$ cat config.mk
export PLATFORM = asap7
export DESIGN_NAME = alu_sequencer_flat
export DESIGN_NICKNAME = d
export VERILOG_FILES = /design/src/rtl/alu_pkg.sv /design/src/rtl/alu_sequencer_if.sv /design/src/rtl/alu.sv /design/src/rtl/alu_regfile.sv /design/src/rtl/alu_sequencer.sv /design/src/flat_wrapper.sv
export SDC_FILE = /design/constraint.sdc
export NUM_CORES = 1
export LEC_CHECK = 0
export ABC_AREA = 1
export BUFFER_PORTS_ARGS = -buffer_cell BUFx2_ASAP7_75t_R
export CAP_MARGIN = 20
export CELL_PAD_IN_SITES_DETAIL_PLACEMENT = 0
export CELL_PAD_IN_SITES_GLOBAL_PLACEMENT = 1
export CORE_MARGIN = 1
export CORE_UTILIZATION = 53
export CORNER = WC
export CTS_BUF_LIST = BUFx8_ASAP7_75t_R
export CTS_CLUSTER_DIAMETER = 10
export CTS_CLUSTER_SIZE = 12
export DETAILED_ROUTE_END_ITERATION = 6
export GPL_TIMING_DRIVEN = 0
export PLACE_DENSITY_LB_ADDON = 0.1
export SYNTH_ARGS = -nofsm -noshare
export SYNTH_HDL_FRONTEND = slang
export SYNTH_HIERARCHICAL = 1
export SYNTH_MINIMUM_KEEP_SIZE = 0
export SYNTH_SLANG_ARGS = --single-unit
$ cat constraint.sdc
# times in ps, capacitances in fF
create_clock -name clk -period 1355 [get_ports clk]
set_input_delay 67.75 -clock clk [delete_from_list [all_inputs] [get_ports clk]]
set_output_delay 67.75 -clock clk [all_outputs]
set_load 0.5 [all_outputs]
$ cat src/rtl/alu_pkg.sv
// Shared types and constants for the ALU sequencer slice.
package alu_pkg;
  localparam int DATA_W   = 8;
  localparam int NUM_REGS = 4;

  // Instruction word field positions
  localparam int OP_MSB  = 15;
  localparam int OP_LSB  = 12;
  localparam int RD_MSB  = 11;
  localparam int RD_LSB  = 10;
  localparam int RA_MSB  = 9;
  localparam int RA_LSB  = 8;
  localparam int RB_MSB  = 7;
  localparam int RB_LSB  = 6;
  localparam int IMM_MSB = 7;
  localparam int IMM_LSB = 0;

  typedef logic [3:0] opcode_t;
  localparam opcode_t OP_LDI  = 4'h0;
  localparam opcode_t OP_ADD  = 4'h1;
  localparam opcode_t OP_SUB  = 4'h2;
  localparam opcode_t OP_INC  = 4'h3;
  localparam opcode_t OP_DEC  = 4'h4;
  localparam opcode_t OP_OR   = 4'h5;
  localparam opcode_t OP_AND  = 4'h6;
  localparam opcode_t OP_XOR  = 4'h7;
  localparam opcode_t OP_SHR  = 4'h8;
  localparam opcode_t OP_SHL  = 4'h9;
  localparam opcode_t OP_ONES = 4'hA;
  localparam opcode_t OP_TWOS = 4'hB;

  typedef enum logic [1:0] {ST_IDLE, ST_EXEC, ST_RESP} state_t;

  // 0xC-0xF are not decoded
  function automatic logic is_legal(opcode_t op);
    return op <= OP_TWOS;
  endfunction
endpackage

$ cat src/rtl/alu_sequencer_if.sv
// Command / response handshake bundle between a command source and the sequencer.
interface alu_sequencer_if;
  logic                      cmd_valid;
  logic                      cmd_ready;
  logic [15:0]               cmd_data;
  logic                      rsp_valid;
  logic                      rsp_ready;
  logic [alu_pkg::DATA_W-1:0] rsp_data;
  logic                      rsp_zero;
  logic                      rsp_carry;
  logic                      rsp_err;

  modport master (
    output cmd_valid, cmd_data, rsp_ready,
    input  cmd_ready, rsp_valid, rsp_data, rsp_zero, rsp_carry, rsp_err
  );
  modport slave (
    input  cmd_valid, cmd_data, rsp_ready,
    output cmd_ready, rsp_valid, rsp_data, rsp_zero, rsp_carry, rsp_err
  );
endinterface

$ cat src/rtl/alu.sv
// Combinational 8-bit ALU. LDI and undecoded opcodes produce X; the
// sequencer never samples the outputs for those.
module alu
  import alu_pkg::*;
(
  input  opcode_t           i_opcode,
  input  logic [DATA_W-1:0] i_a,
  input  logic [DATA_W-1:0] i_b,
  output logic [DATA_W-1:0] o_result,
  output logic              o_carry
);
  // Carry is carry-out for add/inc, borrow for sub/dec/negate, shifted-out
  // MSB for SHL; logical ops and SHR clear it.
  always_comb begin
    o_result = 'x;
    o_carry  = 1'bx;
    case (i_opcode)
      OP_ADD:  {o_carry, o_result} = {1'b0, i_a} + {1'b0, i_b};
      OP_SUB:  {o_carry, o_result} = {1'b0, i_a} - {1'b0, i_b};
      OP_INC:  {o_carry, o_result} = {1'b0, i_a} + 9'd1;
      OP_DEC:  {o_carry, o_result} = {1'b0, i_a} - 9'd1;
      OP_OR:   begin o_result = i_a | i_b; o_carry = 1'b0; end
      OP_AND:  begin o_result = i_a & i_b; o_carry = 1'b0; end
      OP_XOR:  begin o_result = i_a ^ i_b; o_carry = 1'b0; end
      OP_SHR:  begin o_result = i_a >> 1;  o_carry = 1'b0; end
      OP_SHL:  {o_carry, o_result} = {i_a, 1'b0};
      OP_ONES: begin o_result = ~i_a;      o_carry = 1'b0; end
      OP_TWOS: {o_carry, o_result} = 9'd0 - {1'b0, i_a};
      default: ;
    endcase
  end
endmodule

$ cat src/rtl/alu_regfile.sv
// 4x8 register file: two combinational read ports, one synchronous write port.
module alu_regfile
  import alu_pkg::*;
(
  input  logic              clk,
  input  logic              reset,
  input  logic [1:0]        i_ra,
  input  logic [1:0]        i_rb,
  input  logic              i_we,
  input  logic [1:0]        i_wa,
  input  logic [DATA_W-1:0] i_wd,
  output logic [DATA_W-1:0] o_rda,
  output logic [DATA_W-1:0] o_rdb
);
  logic [NUM_REGS-1:0][DATA_W-1:0] r_regs;

  // Write port; reset wins over a same-cycle write
  always_ff @(posedge clk) begin
    if (reset)     r_regs       <= '0;
    else if (i_we) r_regs[i_wa] <= i_wd;
  end

  assign o_rda = r_regs[i_ra];
  assign o_rdb = r_regs[i_rb];
endmodule

$ cat src/rtl/alu_sequencer.sv
// Sequencer: accept instruction, run one EXEC cycle on the ALU, write back,
// hold the response until the consumer takes it.
module alu_sequencer
  import alu_pkg::*;
(
  input  logic              clk,
  input  logic              reset,
  alu_sequencer_if.slave    cmd_if,
  output logic [3:0]        alu_opcode,
  output logic [DATA_W-1:0] alu_a,
  output logic [DATA_W-1:0] alu_b
);
  state_t            r_state;
  opcode_t           r_op;
  logic [1:0]        r_rd;
  logic [DATA_W-1:0] r_imm, r_a, r_b;
  logic              r_zero, r_carry;
  logic              r_cmd_ready, r_rsp_valid, r_rsp_zero, r_rsp_carry, r_rsp_err;
  logic [DATA_W-1:0] r_rsp_data;

  logic [DATA_W-1:0] w_rda, w_rdb, w_alu_result, w_wd;
  logic              w_alu_carry, w_accept, w_legal, w_ldi, w_we;

  assign w_accept = cmd_if.cmd_valid & r_cmd_ready;
  assign w_legal  = is_legal(r_op);
  assign w_ldi    = (r_op == OP_LDI);
  assign w_we     = (r_state == ST_EXEC) && w_legal;
  assign w_wd     = w_ldi ? r_imm : w_alu_result;

  alu_regfile u_rf (
    .clk   (clk),
    .reset (reset),
    .i_ra  (cmd_if.cmd_data[RA_MSB:RA_LSB]),
    .i_rb  (cmd_if.cmd_data[RB_MSB:RB_LSB]),
    .i_we  (w_we),
    .i_wa  (r_rd),
    .i_wd  (w_wd),
    .o_rda (w_rda),
    .o_rdb (w_rdb)
  );

  alu u_alu (
    .i_opcode (r_op),
    .i_a      (r_a),
    .i_b      (r_b),
    .o_result (w_alu_result),
    .o_carry  (w_alu_carry)
  );

  // Control FSM; opcode/operand registers double as the ALU drive and are
  // zero outside EXEC, so the ALU sees LDI/0/0 while idle.
  always_ff @(posedge clk) begin
    if (reset) begin
      r_state     <= ST_IDLE;
      r_op        <= '0;
      r_rd        <= '0;
      r_imm       <= '0;
      r_a         <= '0;
      r_b         <= '0;
      r_zero      <= 1'b0;
      r_carry     <= 1'b0;
      r_cmd_ready <= 1'b1;
      r_rsp_valid <= 1'b0;
      r_rsp_data  <= '0;
      r_rsp_zero  <= 1'b0;
      r_rsp_carry <= 1'b0;
      r_rsp_err   <= 1'b0;
    end else begin
      case (r_state)
        ST_IDLE: if (w_accept) begin
          r_op        <= cmd_if.cmd_data[OP_MSB:OP_LSB];
          r_rd        <= cmd_if.cmd_data[RD_MSB:RD_LSB];
          r_imm       <= cmd_if.cmd_data[IMM_MSB:IMM_LSB];
          r_a         <= w_rda;
          r_b         <= w_rdb;
          r_cmd_ready <= 1'b0;
          r_state     <= ST_EXEC;
        end
        ST_EXEC: begin
          r_op        <= '0;
          r_a         <= '0;
          r_b         <= '0;
          r_rsp_valid <= 1'b1;
          r_state     <= ST_RESP;
          if (!w_legal) begin
            r_rsp_data  <= '0;
            r_rsp_err   <= 1'b1;
            r_rsp_zero  <= r_zero;
            r_rsp_carry <= r_carry;
          end else if (w_ldi) begin
            r_rsp_data  <= r_imm;
            r_rsp_err   <= 1'b0;
            r_rsp_zero  <= r_zero;
            r_rsp_carry <= r_carry;
          end else begin
            r_rsp_data  <= w_alu_result;
            r_rsp_err   <= 1'b0;
            r_zero      <= (w_alu_result == '0);
            r_carry     <= w_alu_carry;
            r_rsp_zero  <= (w_alu_result == '0);
            r_rsp_carry <= w_alu_carry;
          end
        end
        ST_RESP: if (cmd_if.rsp_ready) begin
          r_rsp_valid <= 1'b0;
          r_cmd_ready <= 1'b1;
          r_state     <= ST_IDLE;
        end
        default: r_state <= ST_IDLE;
      endcase
    end
  end

  assign cmd_if.cmd_ready = r_cmd_ready;
  assign cmd_if.rsp_valid = r_rsp_valid;
  assign cmd_if.rsp_data  = r_rsp_data;
  assign cmd_if.rsp_zero  = r_rsp_zero;
  assign cmd_if.rsp_carry = r_rsp_carry;
  assign cmd_if.rsp_err   = r_rsp_err;
  assign alu_opcode       = r_op;
  assign alu_a            = r_a;
  assign alu_b            = r_b;
endmodule

$ cat src/flat_wrapper.sv
// flat-port wrapper written by rule: the top's interface ports become plain ports
module alu_sequencer_flat import alu_pkg::*;
  (clk, reset, alu_opcode, alu_a, alu_b, cmd_if_cmd_valid, cmd_if_cmd_data, cmd_if_rsp_ready, cmd_if_cmd_ready, cmd_if_rsp_valid, cmd_if_rsp_data, cmd_if_rsp_zero, cmd_if_rsp_carry, cmd_if_rsp_err);
  alu_sequencer_if cmd_if_i ();
  input  logic clk;
  input  logic reset;
  output logic [3:0] alu_opcode;
  output logic [DATA_W-1:0] alu_a;
  output logic [DATA_W-1:0] alu_b;
  input wire logic [$bits(cmd_if_i.cmd_valid)-1:0] cmd_if_cmd_valid;
  input wire logic [$bits(cmd_if_i.cmd_data)-1:0] cmd_if_cmd_data;
  input wire logic [$bits(cmd_if_i.rsp_ready)-1:0] cmd_if_rsp_ready;
  output wire logic [$bits(cmd_if_i.cmd_ready)-1:0] cmd_if_cmd_ready;
  output wire logic [$bits(cmd_if_i.rsp_valid)-1:0] cmd_if_rsp_valid;
  output wire logic [$bits(cmd_if_i.rsp_data)-1:0] cmd_if_rsp_data;
  output wire logic [$bits(cmd_if_i.rsp_zero)-1:0] cmd_if_rsp_zero;
  output wire logic [$bits(cmd_if_i.rsp_carry)-1:0] cmd_if_rsp_carry;
  output wire logic [$bits(cmd_if_i.rsp_err)-1:0] cmd_if_rsp_err;
  assign cmd_if_i.cmd_valid = cmd_if_cmd_valid;
  assign cmd_if_i.cmd_data = cmd_if_cmd_data;
  assign cmd_if_i.rsp_ready = cmd_if_rsp_ready;
  assign cmd_if_cmd_ready = cmd_if_i.cmd_ready;
  assign cmd_if_rsp_valid = cmd_if_i.rsp_valid;
  assign cmd_if_rsp_data = cmd_if_i.rsp_data;
  assign cmd_if_rsp_zero = cmd_if_i.rsp_zero;
  assign cmd_if_rsp_carry = cmd_if_i.rsp_carry;
  assign cmd_if_rsp_err = cmd_if_i.rsp_err;
  alu_sequencer u_core (.clk(clk), .reset(reset), .cmd_if(cmd_if_i), .alu_opcode(alu_opcode), .alu_a(alu_a), .alu_b(alu_b));
endmodule
==> flow_summary_export.csv, run 1 <==
group,metric,value,unit
outcome,status,"finished clean",
yosys,yosysWarnings,35,
place,dp_hpwl,1750,µm
clock_network,numCtsBuffers,9,
yosys,ys_seq_area_frac,0.224,
timing,hold_viol,0,
timing,tns,0,ps
yosys,synth_cell_types,41,
global_route,grt_max_degree,16,
timing,report.final.slew_viol_count,0,
cells_and_area,n_fill_cell,1024,
floorplan,initial_core_util,0.542,
cells_and_area,stdcell_area,109,µm²
timing,setup-violations-final,0,
yosys,synthSimpleGateAreaFrac,0.312,
clock_network,htree_levels,3,
yosys,synth_area,100,µm²
routing,routed_wl,2160,µm
global_route,use_m2,0.253,
timing,max_slew_margin,0.524,
power_and_ir_drop,power_density,1470,nW/µm²
floorplan,fp.coreArea,185,µm²
routing,drc,0,
timing,rsz0062_at_grt,"false",
yosys,synthXorXnorAreaFrac,0.0260,
min_path,hold_class,"in2reg",
power_and_ir_drop,p_total,0.000161,W
routing,postRouteAntennaNets,0,
routing,vias,6964,
cells_and_area,antenna_cells,0,
timing,fin_crit_sh,0.514,
yosys,ys.flop_type,"DFFHQNx1",
yosys,synth_compound_gate_area_share,0.306,
routing,drtIter0Drc,105,
cells_and_area,final_layout_size_suffix_gt1_frac,0.282,
critical_path,crit_path_end_kind,"register",
clock_network,cts_resized,0,
timing,worstMarginPinSlew,152,ps
critical_path,crit_fanout,8,
floorplan,die-area,249,µm²
global_route,m4_usage,0.0212,
floorplan,die_w,15.8,µm
routing,firstDrtPassIters,4,
clock_network,hold_buffers,0,
clock_network,clock_latency,78,ps
yosys,synth_seq_cells,77,
clock_network,clk_pin_slew,25,ps
global_route,grt_pass1_vias,6788,
global_route,grt_pass1_wl,3420,µm
routing,vias_per_cell,6.94,
critical_path,rrSetupSlack,658,ps
cells_and_area,synthToLayoutAreaGrowth,9.03,%
timing,layout_min_cycle_time,697,ps
floorplan,io_pins,53,
floorplan,std_cell_rows,50,
yosys,synth_adder_area_share,0.0107,
cells_and_area,final_nets,922,
place,place_congestion,0.594,
yosys,syn_nets,861,
critical_path,worstSetupPathType,"reg2reg",
clock_network,post-cts-setup-buffers,0,
power_and_ir_drop,ir_drop,0.000663,V
yosys,syn_area_per_cell,0.120,µm²
timing,skew,5.33,ps
routing,avgRoutedWirePerCell,2.15,µm
run,max_cap_viol_count,0,
global_route,grt_busiest_layer,"M2",
global_route,gr-total-overflow,0,
clock_network,cts_tree,"built",
clock_network,cts_root_buf,"BUFx8",
critical_path,cp-start-kind,"register",
yosys,syn_inst,837,
clock_network,clock_sinks,77,
global_route,track_usage,0.109,
clock_network,cts_buffer_depth,2,
power_and_ir_drop,p_leak,1380,nW
global_route,grtUsagem3,0.226,
critical_path,required,1410,ps
timing,fmax,1430,MHz
yosys,synth_comb_area_leader,"simple AND/OR/NAND/NOR gates",
floorplan,die_h,15.8,µm
yosys,synth-async-reset-ratio,0,
place,placed_cell_area,107,µm²
critical_path,crit_arrival,752,ps
place,port_buffers,50,
cells_and_area,utilization,0.591,
==> kinds of logic after synthesis <==
group | after synthesis
AOI/OAI and AO/OA | 262
and+or+nand+nor | 285
buffers and inverters | 191
DFF | 77
xor gates and xnor gates | 16
adders and majority gates | 6
==> Yosys cell counts (14+ instances only) <==
cell type / count / area share
NAND2x1: 99 / 0.086
NOR2x1: 61 / 0.053
BUFx6f: 15 / 0.022
INVx2: 15 / 0.0087
DFFHQNx1: 77 / 0.22
OA21x2: 40 / 0.041
NAND3x1: 30 / 0.048
BUFx2: 18 / 0.013
NOR3x1: 14 / 0.022
AND2x2: 26 / 0.023
AOI22x1: 27 / 0.039
OAI21x1: 91 / 0.11
INVx1: 122 / 0.053
AOI21x1: 66 / 0.077
AO21x1: 24 / 0.021
==> critical path, cell delays in order (launching register included) <==
cell,delay [ps]
DFFHQNx1,87
INVx1,48
BUFx6f,51
INVx1,29
FAx1,45
INVx1,33
FAx1,81
INVx1,37
OAI21x1,31
OAI21x1,18
AO21x1,41
NAND3x1,48
AO21x1,72
NAND3x1,27
AOI21x1,21
==> area by class of cell <==
| cell class | instances | area, µm² | area share |
|---|---|---|---|
| multi-input cells | 569 | 65.7 | 0.600 |
| well taps | 100 | 2.92 | 0.0266 |
| clock buffers | 9 | 1.57 | 0.0144 |
| inverters | 144 | 6.74 | 0.0615 |
| clock inverters | 7 | 0.933 | 0.00852 |
| flip-flops and latches | 77 | 22.5 | 0.205 |
| repair buffers | 50 | 3.65 | 0.0333 |
| plain buffers | 47 | 5.51 | 0.0503 |
==> metrics by stage <==
| step | hold WS, ps | instances | setup slack, ps |
|---|---|---|---|
| after floorplan | 74.5 | 837 | 742 |
| after global placement | 78.1 | 987 | 658 |
| after detailed placement | 77.8 | 987 | 654 |
| after CTS | 16.2 | 1003 | 649 |
| after global routing | 16.2 | 1003 | 619 |
| final | 18.6 | 1003 | 658 |
==> flip-flops by register name, indices dropped and copies added, names as in the netlist, 2 cells and up <==
signal,cells
u_core/r_rd,2
u_core/alu_opcode,4
u_core/alu_b,8
u_core/r_state,2
u_core/alu_a,8
u_core/r_imm,8
u_core/cmd_if.rsp_data,8
u_core/u_rf/r_regs,32
==> final timing paths <==
| check | cells past startpoint | to | startpoint |
|---|---|---|---|
| worst max-delay path | 14 | u_core/u_rf/r_regs[13] | u_core/alu_a[1] |
| worst min-delay path | 3 | u_core/alu_opcode[3] | cmd_if_cmd_data[15] |
| worst max register to register | 14 | u_core/u_rf/r_regs[13] | u_core/alu_a[1] |
| worst min register to register | 1 | u_core/cmd_if.rsp_valid | u_core/cmd_if.rsp_valid |
==> per-layer routing <==
metal	vias to the layer above	part of all wire	wire length, µm
M1	2812	-	-
M5	0	0.025	54
M6	0	0	0
M2	3804	0.40	860
M7	-	0	0
M4	52	0.071	152
M3	296	0.50	1090
==> power by group <==
part | switching, W | internal, W
Sequential | 0.00000194 | 0.0000569
Clock | 0.0000222 | 0.0000203
Combinational | 0.0000370 | 0.0000214
==> placed cells by master (no fill, tap or decap), types with 4 or more instances in the layout <==
master    instances
AOI22x1          27
OAI21x1          91
INVx3             7
INVx1           122
NAND3x2           5
NAND2x2          13
BUFx3             7
BUFx6f           15
NAND2x1          99
NAND3x1          30
NOR2x1           61
NOR2x2           13
OA21x2           40
AO21x1           24
AND2x4            6
AOI221x1          4
OR3x1            10
XOR2x2           11
FAx1              4
INVx2            15
BUFx8             9
BUFx2            68
AOI211x1          4
NOR3x1           14
AOI21x1          66
AND2x2           26
DFFHQNx1         77
BUFx12f           4
No activity file was read; power rests on OpenSTA's default activity.
==> run 2: changes to the inputs <==
--- a/config.mk
+++ b/config.mk
@@ -11,7 +11,7 @@
 export CELL_PAD_IN_SITES_DETAIL_PLACEMENT = 0
 export CELL_PAD_IN_SITES_GLOBAL_PLACEMENT = 1
 export CORE_MARGIN = 1
-export CORE_UTILIZATION = 53
+export CORE_UTILIZATION = 45
 export CORNER = WC
 export CTS_BUF_LIST = BUFx8_ASAP7_75t_R
 export CTS_CLUSTER_DIAMETER = 10
==> constraint.sdc (replaced) <==
# times in ps, capacitances in fF
create_clock -name clk -period 580 [get_ports clk]
set_input_delay 29 -clock clk [delete_from_list [all_inputs] [get_ports clk]]
set_output_delay 29 -clock clk [all_outputs]
set_load 0.5 [all_outputs]
==> run 2 against run 1 <==
Effect of this change: the run now ends with negative setup slack unresolved; cell area increased by 3.5%; clock-buffer cell count did not move; worst hold slack got worse by 13 ps; critical path depth is 3 higher; clock power up 130%; die area up 15%; power rose by 130%; sequential cell count is the same; non-clock buffer count is 43 higher; via count increased by 1.2%; core utilization shrank 7.9 points; wire length up 4.5%; largest cell class unchanged.
==> flow_summary_export.csv, run 2 (synthesized netlist as in run 1, its figures left out) <==
group,metric,value,unit
timing,fin_crit_sh,1.02,
routing,routed_wl,2250,µm
critical_path,crit_fanout,3,
critical_path,worstSetupPathType,"reg2reg",
power_and_ir_drop,p_total,0.000377,W
cells_and_area,synthToLayoutAreaGrowth,12.9,%
critical_path,reg2reg_to,"u_core/cmd_if.rsp_zero",
global_route,grt_busiest_layer,"M3",
clock_network,clk_pin_slew,25,ps
routing,vias_per_cell,6.68,
timing,fmax,1690,MHz
critical_path,crit_path_end_kind,"register",
floorplan,std_cell_rows,55,
global_route,grt_pass1_wl,3560,µm
cells_and_area,layout_commonest_cell,"INVx1",
timing,tns,-19.7,ps
min_path,holdPathStages,4,
critical_path,rrSetupSlack,-11,ps
critical_path,required,637,ps
clock_network,numCtsBuffers,9,
timing,skew,5.90,ps
cells_and_area,layout_common_cells,"INVx1, BUFx2, NAND2x1",
clock_network,cts_root_buf,"BUFx8",
cells_and_area,final_layout_size_suffix_gt1_frac,0.338,
timing,layout_min_cycle_time,591,ps
floorplan,die_w,16.9,µm
timing,setup_slack,-10.8,ps
floorplan,io_pins,53,
routing,avgRoutedWirePerCell,2.14,µm
global_route,grt_max_degree,15,
power_and_ir_drop,p_leak,1450,nW
routing,drc,0,
clock_network,cts_tree,"built",
power_and_ir_drop,power_density,3330,nW/µm²
power_and_ir_drop,ir_drop,0.00118,V
global_route,grtUsagem3,0.220,
timing,worstMarginPinSlew,135,ps
cells_and_area,n_fill_cell,1220,
clock_network,clock_latency,78,ps
clock_network,clock_sinks,77,
floorplan,initial_core_util,0.454,
critical_path,cp-start-kind,"register",
global_route,m4_usage,0.0195,
place,preCtsSetupSlack,-79.6,ps
global_route,grt_pass1_vias,6838,
routing,postRouteAntennaNets,0,
routing,vias,7047,
min_path,hold_class,"in2reg",
global_route,gr-total-overflow,0,
routing,firstDrtPassIters,3,
min_path,hold-path-endpoint,"u_core/alu_opcode[3]",
timing,setup-violations-final,4,
cells_and_area,antenna_cells,0,
timing,timing.hold.ws,5.59,ps
timing,hold_viol,0,
cells_and_area,top_register,"u_core/u_rf/r_regs",
timing,max_slew_margin,0.577,
floorplan,die_h,16.9,µm
clock_network,htree_levels,3,
outcome,violations,"negative setup slack",
global_route,use_m2,0.217,
cells_and_area,final_nets,965,
global_route,track_usage,0.0986,
critical_path,crit_arrival,648,ps
timing,rsz0062_at_grt,"true",
critical_path,reg2reg_from,"u_core/alu_a[0]",
routing,drtIter0Drc,166,
floorplan,fp.coreArea,221,µm²
run,max_cap_viol_count,0,
critical_path,reg2regPathDepth,17,
timing,report.final.slew_viol_count,0,
clock_network,cts_buffer_depth,2,
place,dp_hpwl,1820,µm
place,port_buffers,50,
floorplan,die-area,287,µm²
outcome,status,"finished, violations left",
cells_and_area,largest_reg_flops,32,
min_path,min-delay-start,"cmd_if_cmd_data[15]",
place,place_congestion,0.573,
==> run 2: cell count changes in the layout (fill, tap and decap cells not counted), sizes merged <==
cell	before	now
BUF	106	149
INV	150	149
==> run 2: routing by layer <==
metal / wire length [µm] / part of all wire
M2: 891 / 0.40
M6: 0 / 0
M7: 0 / 0
M5: 41 / 0.018
M3: 1210 / 0.53
M4: 115 / 0.051
==> run 2: how the worst max path moves through the flow <==
stage | cells past startpoint | startpoint | endpoint
floorplan | 14 | u_core/alu_a[0] | u_core/u_rf/r_regs[13]
finish | 17 | u_core/alu_a[0] | u_core/cmd_if.rsp_zero
global placement | 13 | u_core/alu_b[0] | u_core/u_rf/r_regs[11]
global route | 15 | u_core/alu_a[1] | u_core/cmd_if.rsp_zero
CTS | 17 | u_core/alu_a[1] | u_core/cmd_if.rsp_zero
detailed placement | 13 | u_core/alu_b[0] | u_core/u_rf/r_regs[11]
==> run 2: final cells by class <==
type / count / area [µm²] / share of cell area
buffer: 45 / 5.22 / 0.0461
clock inverter: 6 / 0.787 / 0.00695
tap: 110 / 3.21 / 0.0283
sequential: 77 / 22.5 / 0.198
multi-input combinational: 569 / 66.1 / 0.584
clock buffer: 9 / 1.57 / 0.0139
inverter: 144 / 6.91 / 0.0610
timing repair buffer: 95 / 7.03 / 0.0620
==> run 2: report_power, final <==
| group | internal [W] | total, W | switching [W] | leakage [nW] |
|---|---|---|---|---|
| sequential | 0.000133 | 0.000138 | 0.00000442 | 200 |
| clock | 0.0000461 | 0.0000963 | 0.0000501 | 39.4 |
| combinational | 0.0000536 | 0.000143 | 0.0000885 | 1210 |
| total | 0.000233 | 0.000377 | 0.000143 | 1450 |
==> run 2: per-stage QoR <==
step	cell area (µm²)	std cells	utilization
final	113	1055	0.512
after global routing	113	1055	0.512
after CTS	113	1046	0.509
after detailed placement	107	997	0.485
after global placement	107	997	0.485
after floorplan	101	837	-
==> run 2: timing repair <==
action,CTS,global route
pin swaps,18,19
setup buffers,18,11
hold endpoints to repair,20,0
gates resized for setup,17,5
hold buffers,16,0
endpoints found under the setup margin,39,34
==> run 2: critical path, cell delays in order (launching register included) <==
cell	delay, ps
DFFHQNx1	81
INVx1	23
BUFx6f	33
NAND2x2	18
NAND2x1	16
AOI21x1	24
INVx1	24
FAx1	59
NOR2x2	34
OAI21x1	35
XOR2x2	50
AOI22x1	35
NAND3x2	30
NOR2x1	24
NAND2x1	18
NOR2x1	21
OAI21x1	23
NOR2x2	17
==> run 3: changes to the inputs <==
--- a/config.mk
+++ b/config.mk
@@ -18,9 +18,11 @@
 export CTS_CLUSTER_SIZE = 12
 export DETAILED_ROUTE_END_ITERATION = 6
 export GPL_TIMING_DRIVEN = 0
+export HOLD_SLACK_MARGIN = 8.0
 export PLACE_DENSITY_LB_ADDON = 0.1
 export SYNTH_ARGS = -nofsm -noshare
 export SYNTH_HDL_FRONTEND = slang
 export SYNTH_HIERARCHICAL = 1
 export SYNTH_MINIMUM_KEEP_SIZE = 0
 export SYNTH_SLANG_ARGS = --single-unit
+export TNS_END_PERCENT = 5
==> run 3 against run 2 <==
Effect of this change: the run still ends with negative setup slack unresolved; critical path depth fell by 4; worst setup slack got worse by 4.4 ps; cell area is essentially flat; sequential share of layout area hardly changed; clock power shrank 2%; combinational power about the same; register-to-register slack got worse by 4 ps; cell count is 0.28% higher; first-iteration DRC count is 33% lower; sequential power barely moved; die area is the same; critical path type unchanged.
==> flow_summary_export.csv, run 3 (synthesized netlist as in run 1, its figures left out) <==
group,metric,value,unit
outcome,status,"finished, violations left",
outcome,violations,"negative setup slack",
critical_path,reg2reg_to,"u_core/u_rf/r_regs[13]",
critical_path,reg2reg_from,"u_core/alu_a[2]",
critical_path,endpoint,"u_core/u_rf/r_regs[13]",
cells_and_area,n_fill_cell,1219,
floorplan,die_w,16.9,µm
cells_and_area,top_register,"u_core/u_rf/r_regs",
cells_and_area,largest_reg_flops,32,
floorplan,fp.coreArea,221,µm²
critical_path,startpoint,"u_core/alu_a[2]",
place,place_congestion,0.574,
floorplan,initial_core_util,0.454,
cells_and_area,final_nets,968,
clock_network,clock_latency,78,ps
cells_and_area,layout_common_cells,"INVx1, BUFx2, NAND2x1",
power_and_ir_drop,ir_drop,0.00133,V
routing,routed_wl,2260,µm
critical_path,rrSetupSlack,-15,ps
power_and_ir_drop,power_density,3320,nW/µm²
timing,rsz0062_at_grt,"true",
place,port_buffers,50,
critical_path,crit_path_end_kind,"register",
critical_path,crit_fanout,8,
timing,setup_slack,-15.2,ps
timing,layout_min_cycle_time,595,ps
timing,fmax,1680,MHz
timing,skew,5.54,ps
global_route,grt_pass1_wl,3560,µm
critical_path,reg2regPathDepth,13,
global_route,gr-total-overflow,0,
timing,timing.hold.ws,10.7,ps
clock_network,cts_root_buf,"BUFx8",
critical_path,worstSetupPathType,"reg2reg",
critical_path,crit_arrival,650,ps
timing,max_slew_margin,0.576,
floorplan,std_cell_rows,55,
timing,tns,-55.2,ps
min_path,hold_class,"in2reg",
global_route,grt_max_degree,15,
routing,vias_per_cell,6.73,
place,preCtsSetupSlack,-82.7,ps
place,placed_cell_area,107,µm²
cells_and_area,stdcell_area,113,µm²
run,max_cap_viol_count,0,
timing,worstMarginPinSlew,136,ps
clock_network,clk_pin_slew,27,ps
global_route,track_usage,0.0984,
clock_network,numCtsBuffers,9,
clock_network,htree_levels,3,
floorplan,die_h,16.9,µm
timing,fin_crit_sh,1.03,
cells_and_area,final_layout_size_suffix_gt1_frac,0.339,
routing,drtIter0Drc,112,
power_and_ir_drop,p_leak,1450,nW
routing,avgRoutedWirePerCell,2.14,µm
timing,setup-violations-final,7,
timing,report.final.slew_viol_count,0,
floorplan,io_pins,53,
clock_network,cts_buffer_depth,2,
critical_path,required,635,ps
timing,hold_viol,0,
clock_network,cts_tree,"built",
cells_and_area,antenna_cells,0,
routing,vias,7124,
cells_and_area,layout_commonest_cell,"INVx1",
clock_network,clock_sinks,77,
floorplan,die-area,287,µm²
global_route,grt_pass1_vias,6922,
routing,postRouteAntennaNets,0,
critical_path,cp-start-kind,"register",
place,dp_hpwl,1820,µm
cells_and_area,synthToLayoutAreaGrowth,13.0,%
routing,drc,0,
routing,firstDrtPassIters,2,
power_and_ir_drop,p_total,0.000377,W
==> run 3: cell count changes in the layout (fill, tap and decap cells not counted), sizes merged <==
cell / delta
INV: +1
CKINVDC: -1
BUF: +3
==> run 3: through the flow <==
stage | cells | utilization
after floorplan | 837 | -
after global placement | 997 | 0.485
after detailed placement | 997 | 0.485
after CTS | 1054 | 0.511
after global routing | 1058 | 0.513
final | 1058 | 0.513
==> run 3: worst min path at each step <==
stage,start,endpoint,slack [ps],depth (start not counted)
after global placement,cmd_if_cmd_data[15],u_core/alu_opcode[3],65,3
after floorplan,cmd_if_cmd_data[12],u_core/alu_opcode[0],36,2
after CTS,cmd_if_cmd_data[14],u_core/alu_opcode[2],9,4
after global routing,cmd_if_rsp_ready,u_core/r_state[1],10,4
after detailed placement,cmd_if_cmd_data[15],u_core/alu_opcode[3],64,3
final,reset,u_core/u_rf/r_regs[10],11,3
==> run 3: layer usage <==
layer	track usage	wire, µm	share of wire	vias to the layer above
M2	0.223	921	0.41	3963
M7	0	0	0	-
M6	0	0	0	0
M5	0.0215	52	0.023	0
M4	0.0147	97	0.043	50
M3	0.215	1190	0.53	211
M1	-	-	-	2900
==> run 3: worst max-delay path, cell delays in order, from the launching register on <==
cell,delay (ps)
DFFHQNx1,82
INVx1,28
BUFx6f,33
BUFx3,46
INVx3,34
FAx1,65
INVx1,32
OAI21x1,29
OAI21x1,18
AO21x1,40
NAND3x1,48
AO21x2,67
NAND3x1,24
AOI21x1,20
==> run 3: cell type report <==
| cell class | count | area, µm² | area share |
|---|---|---|---|
| clock inverters | 6 | 0.496 | 0.00437 |
| clock buffers | 9 | 1.57 | 0.0139 |
| well taps | 110 | 3.21 | 0.0283 |
| repair buffers | 97 | 7.17 | 0.0632 |
| flip-flops and latches | 77 | 22.5 | 0.198 |
| inverters | 144 | 6.94 | 0.0612 |
| plain buffers | 46 | 5.37 | 0.0473 |
| multi-input cells | 569 | 66.2 | 0.584 |
==> run 3: repair_timing <==
| action | 4_1_cts | 5_1_grt |
|---|---|---|
| setup buffers | 16 | 3 |
| hold buffers | 26 | 2 |
| pin swaps | 15 | 21 |
| endpoints found under the hold margin | 20 | 2 |
| gates resized for setup | 16 | 8 |
| endpoints found under the setup margin | 38 | 34 |
==> run 3: report_power, final <==
| part | leakage (nW) | internal (W) | switching, W | total [W] |
|---|---|---|---|---|
| registers | 200 | 0.000133 | 0.00000465 | 0.000138 |
| clock network | 37.5 | 0.0000452 | 0.0000491 | 0.0000943 |
| logic | 1210 | 0.0000545 | 0.0000889 | 0.000145 |
| total | 1450 | 0.000233 | 0.000143 | 0.000377 |
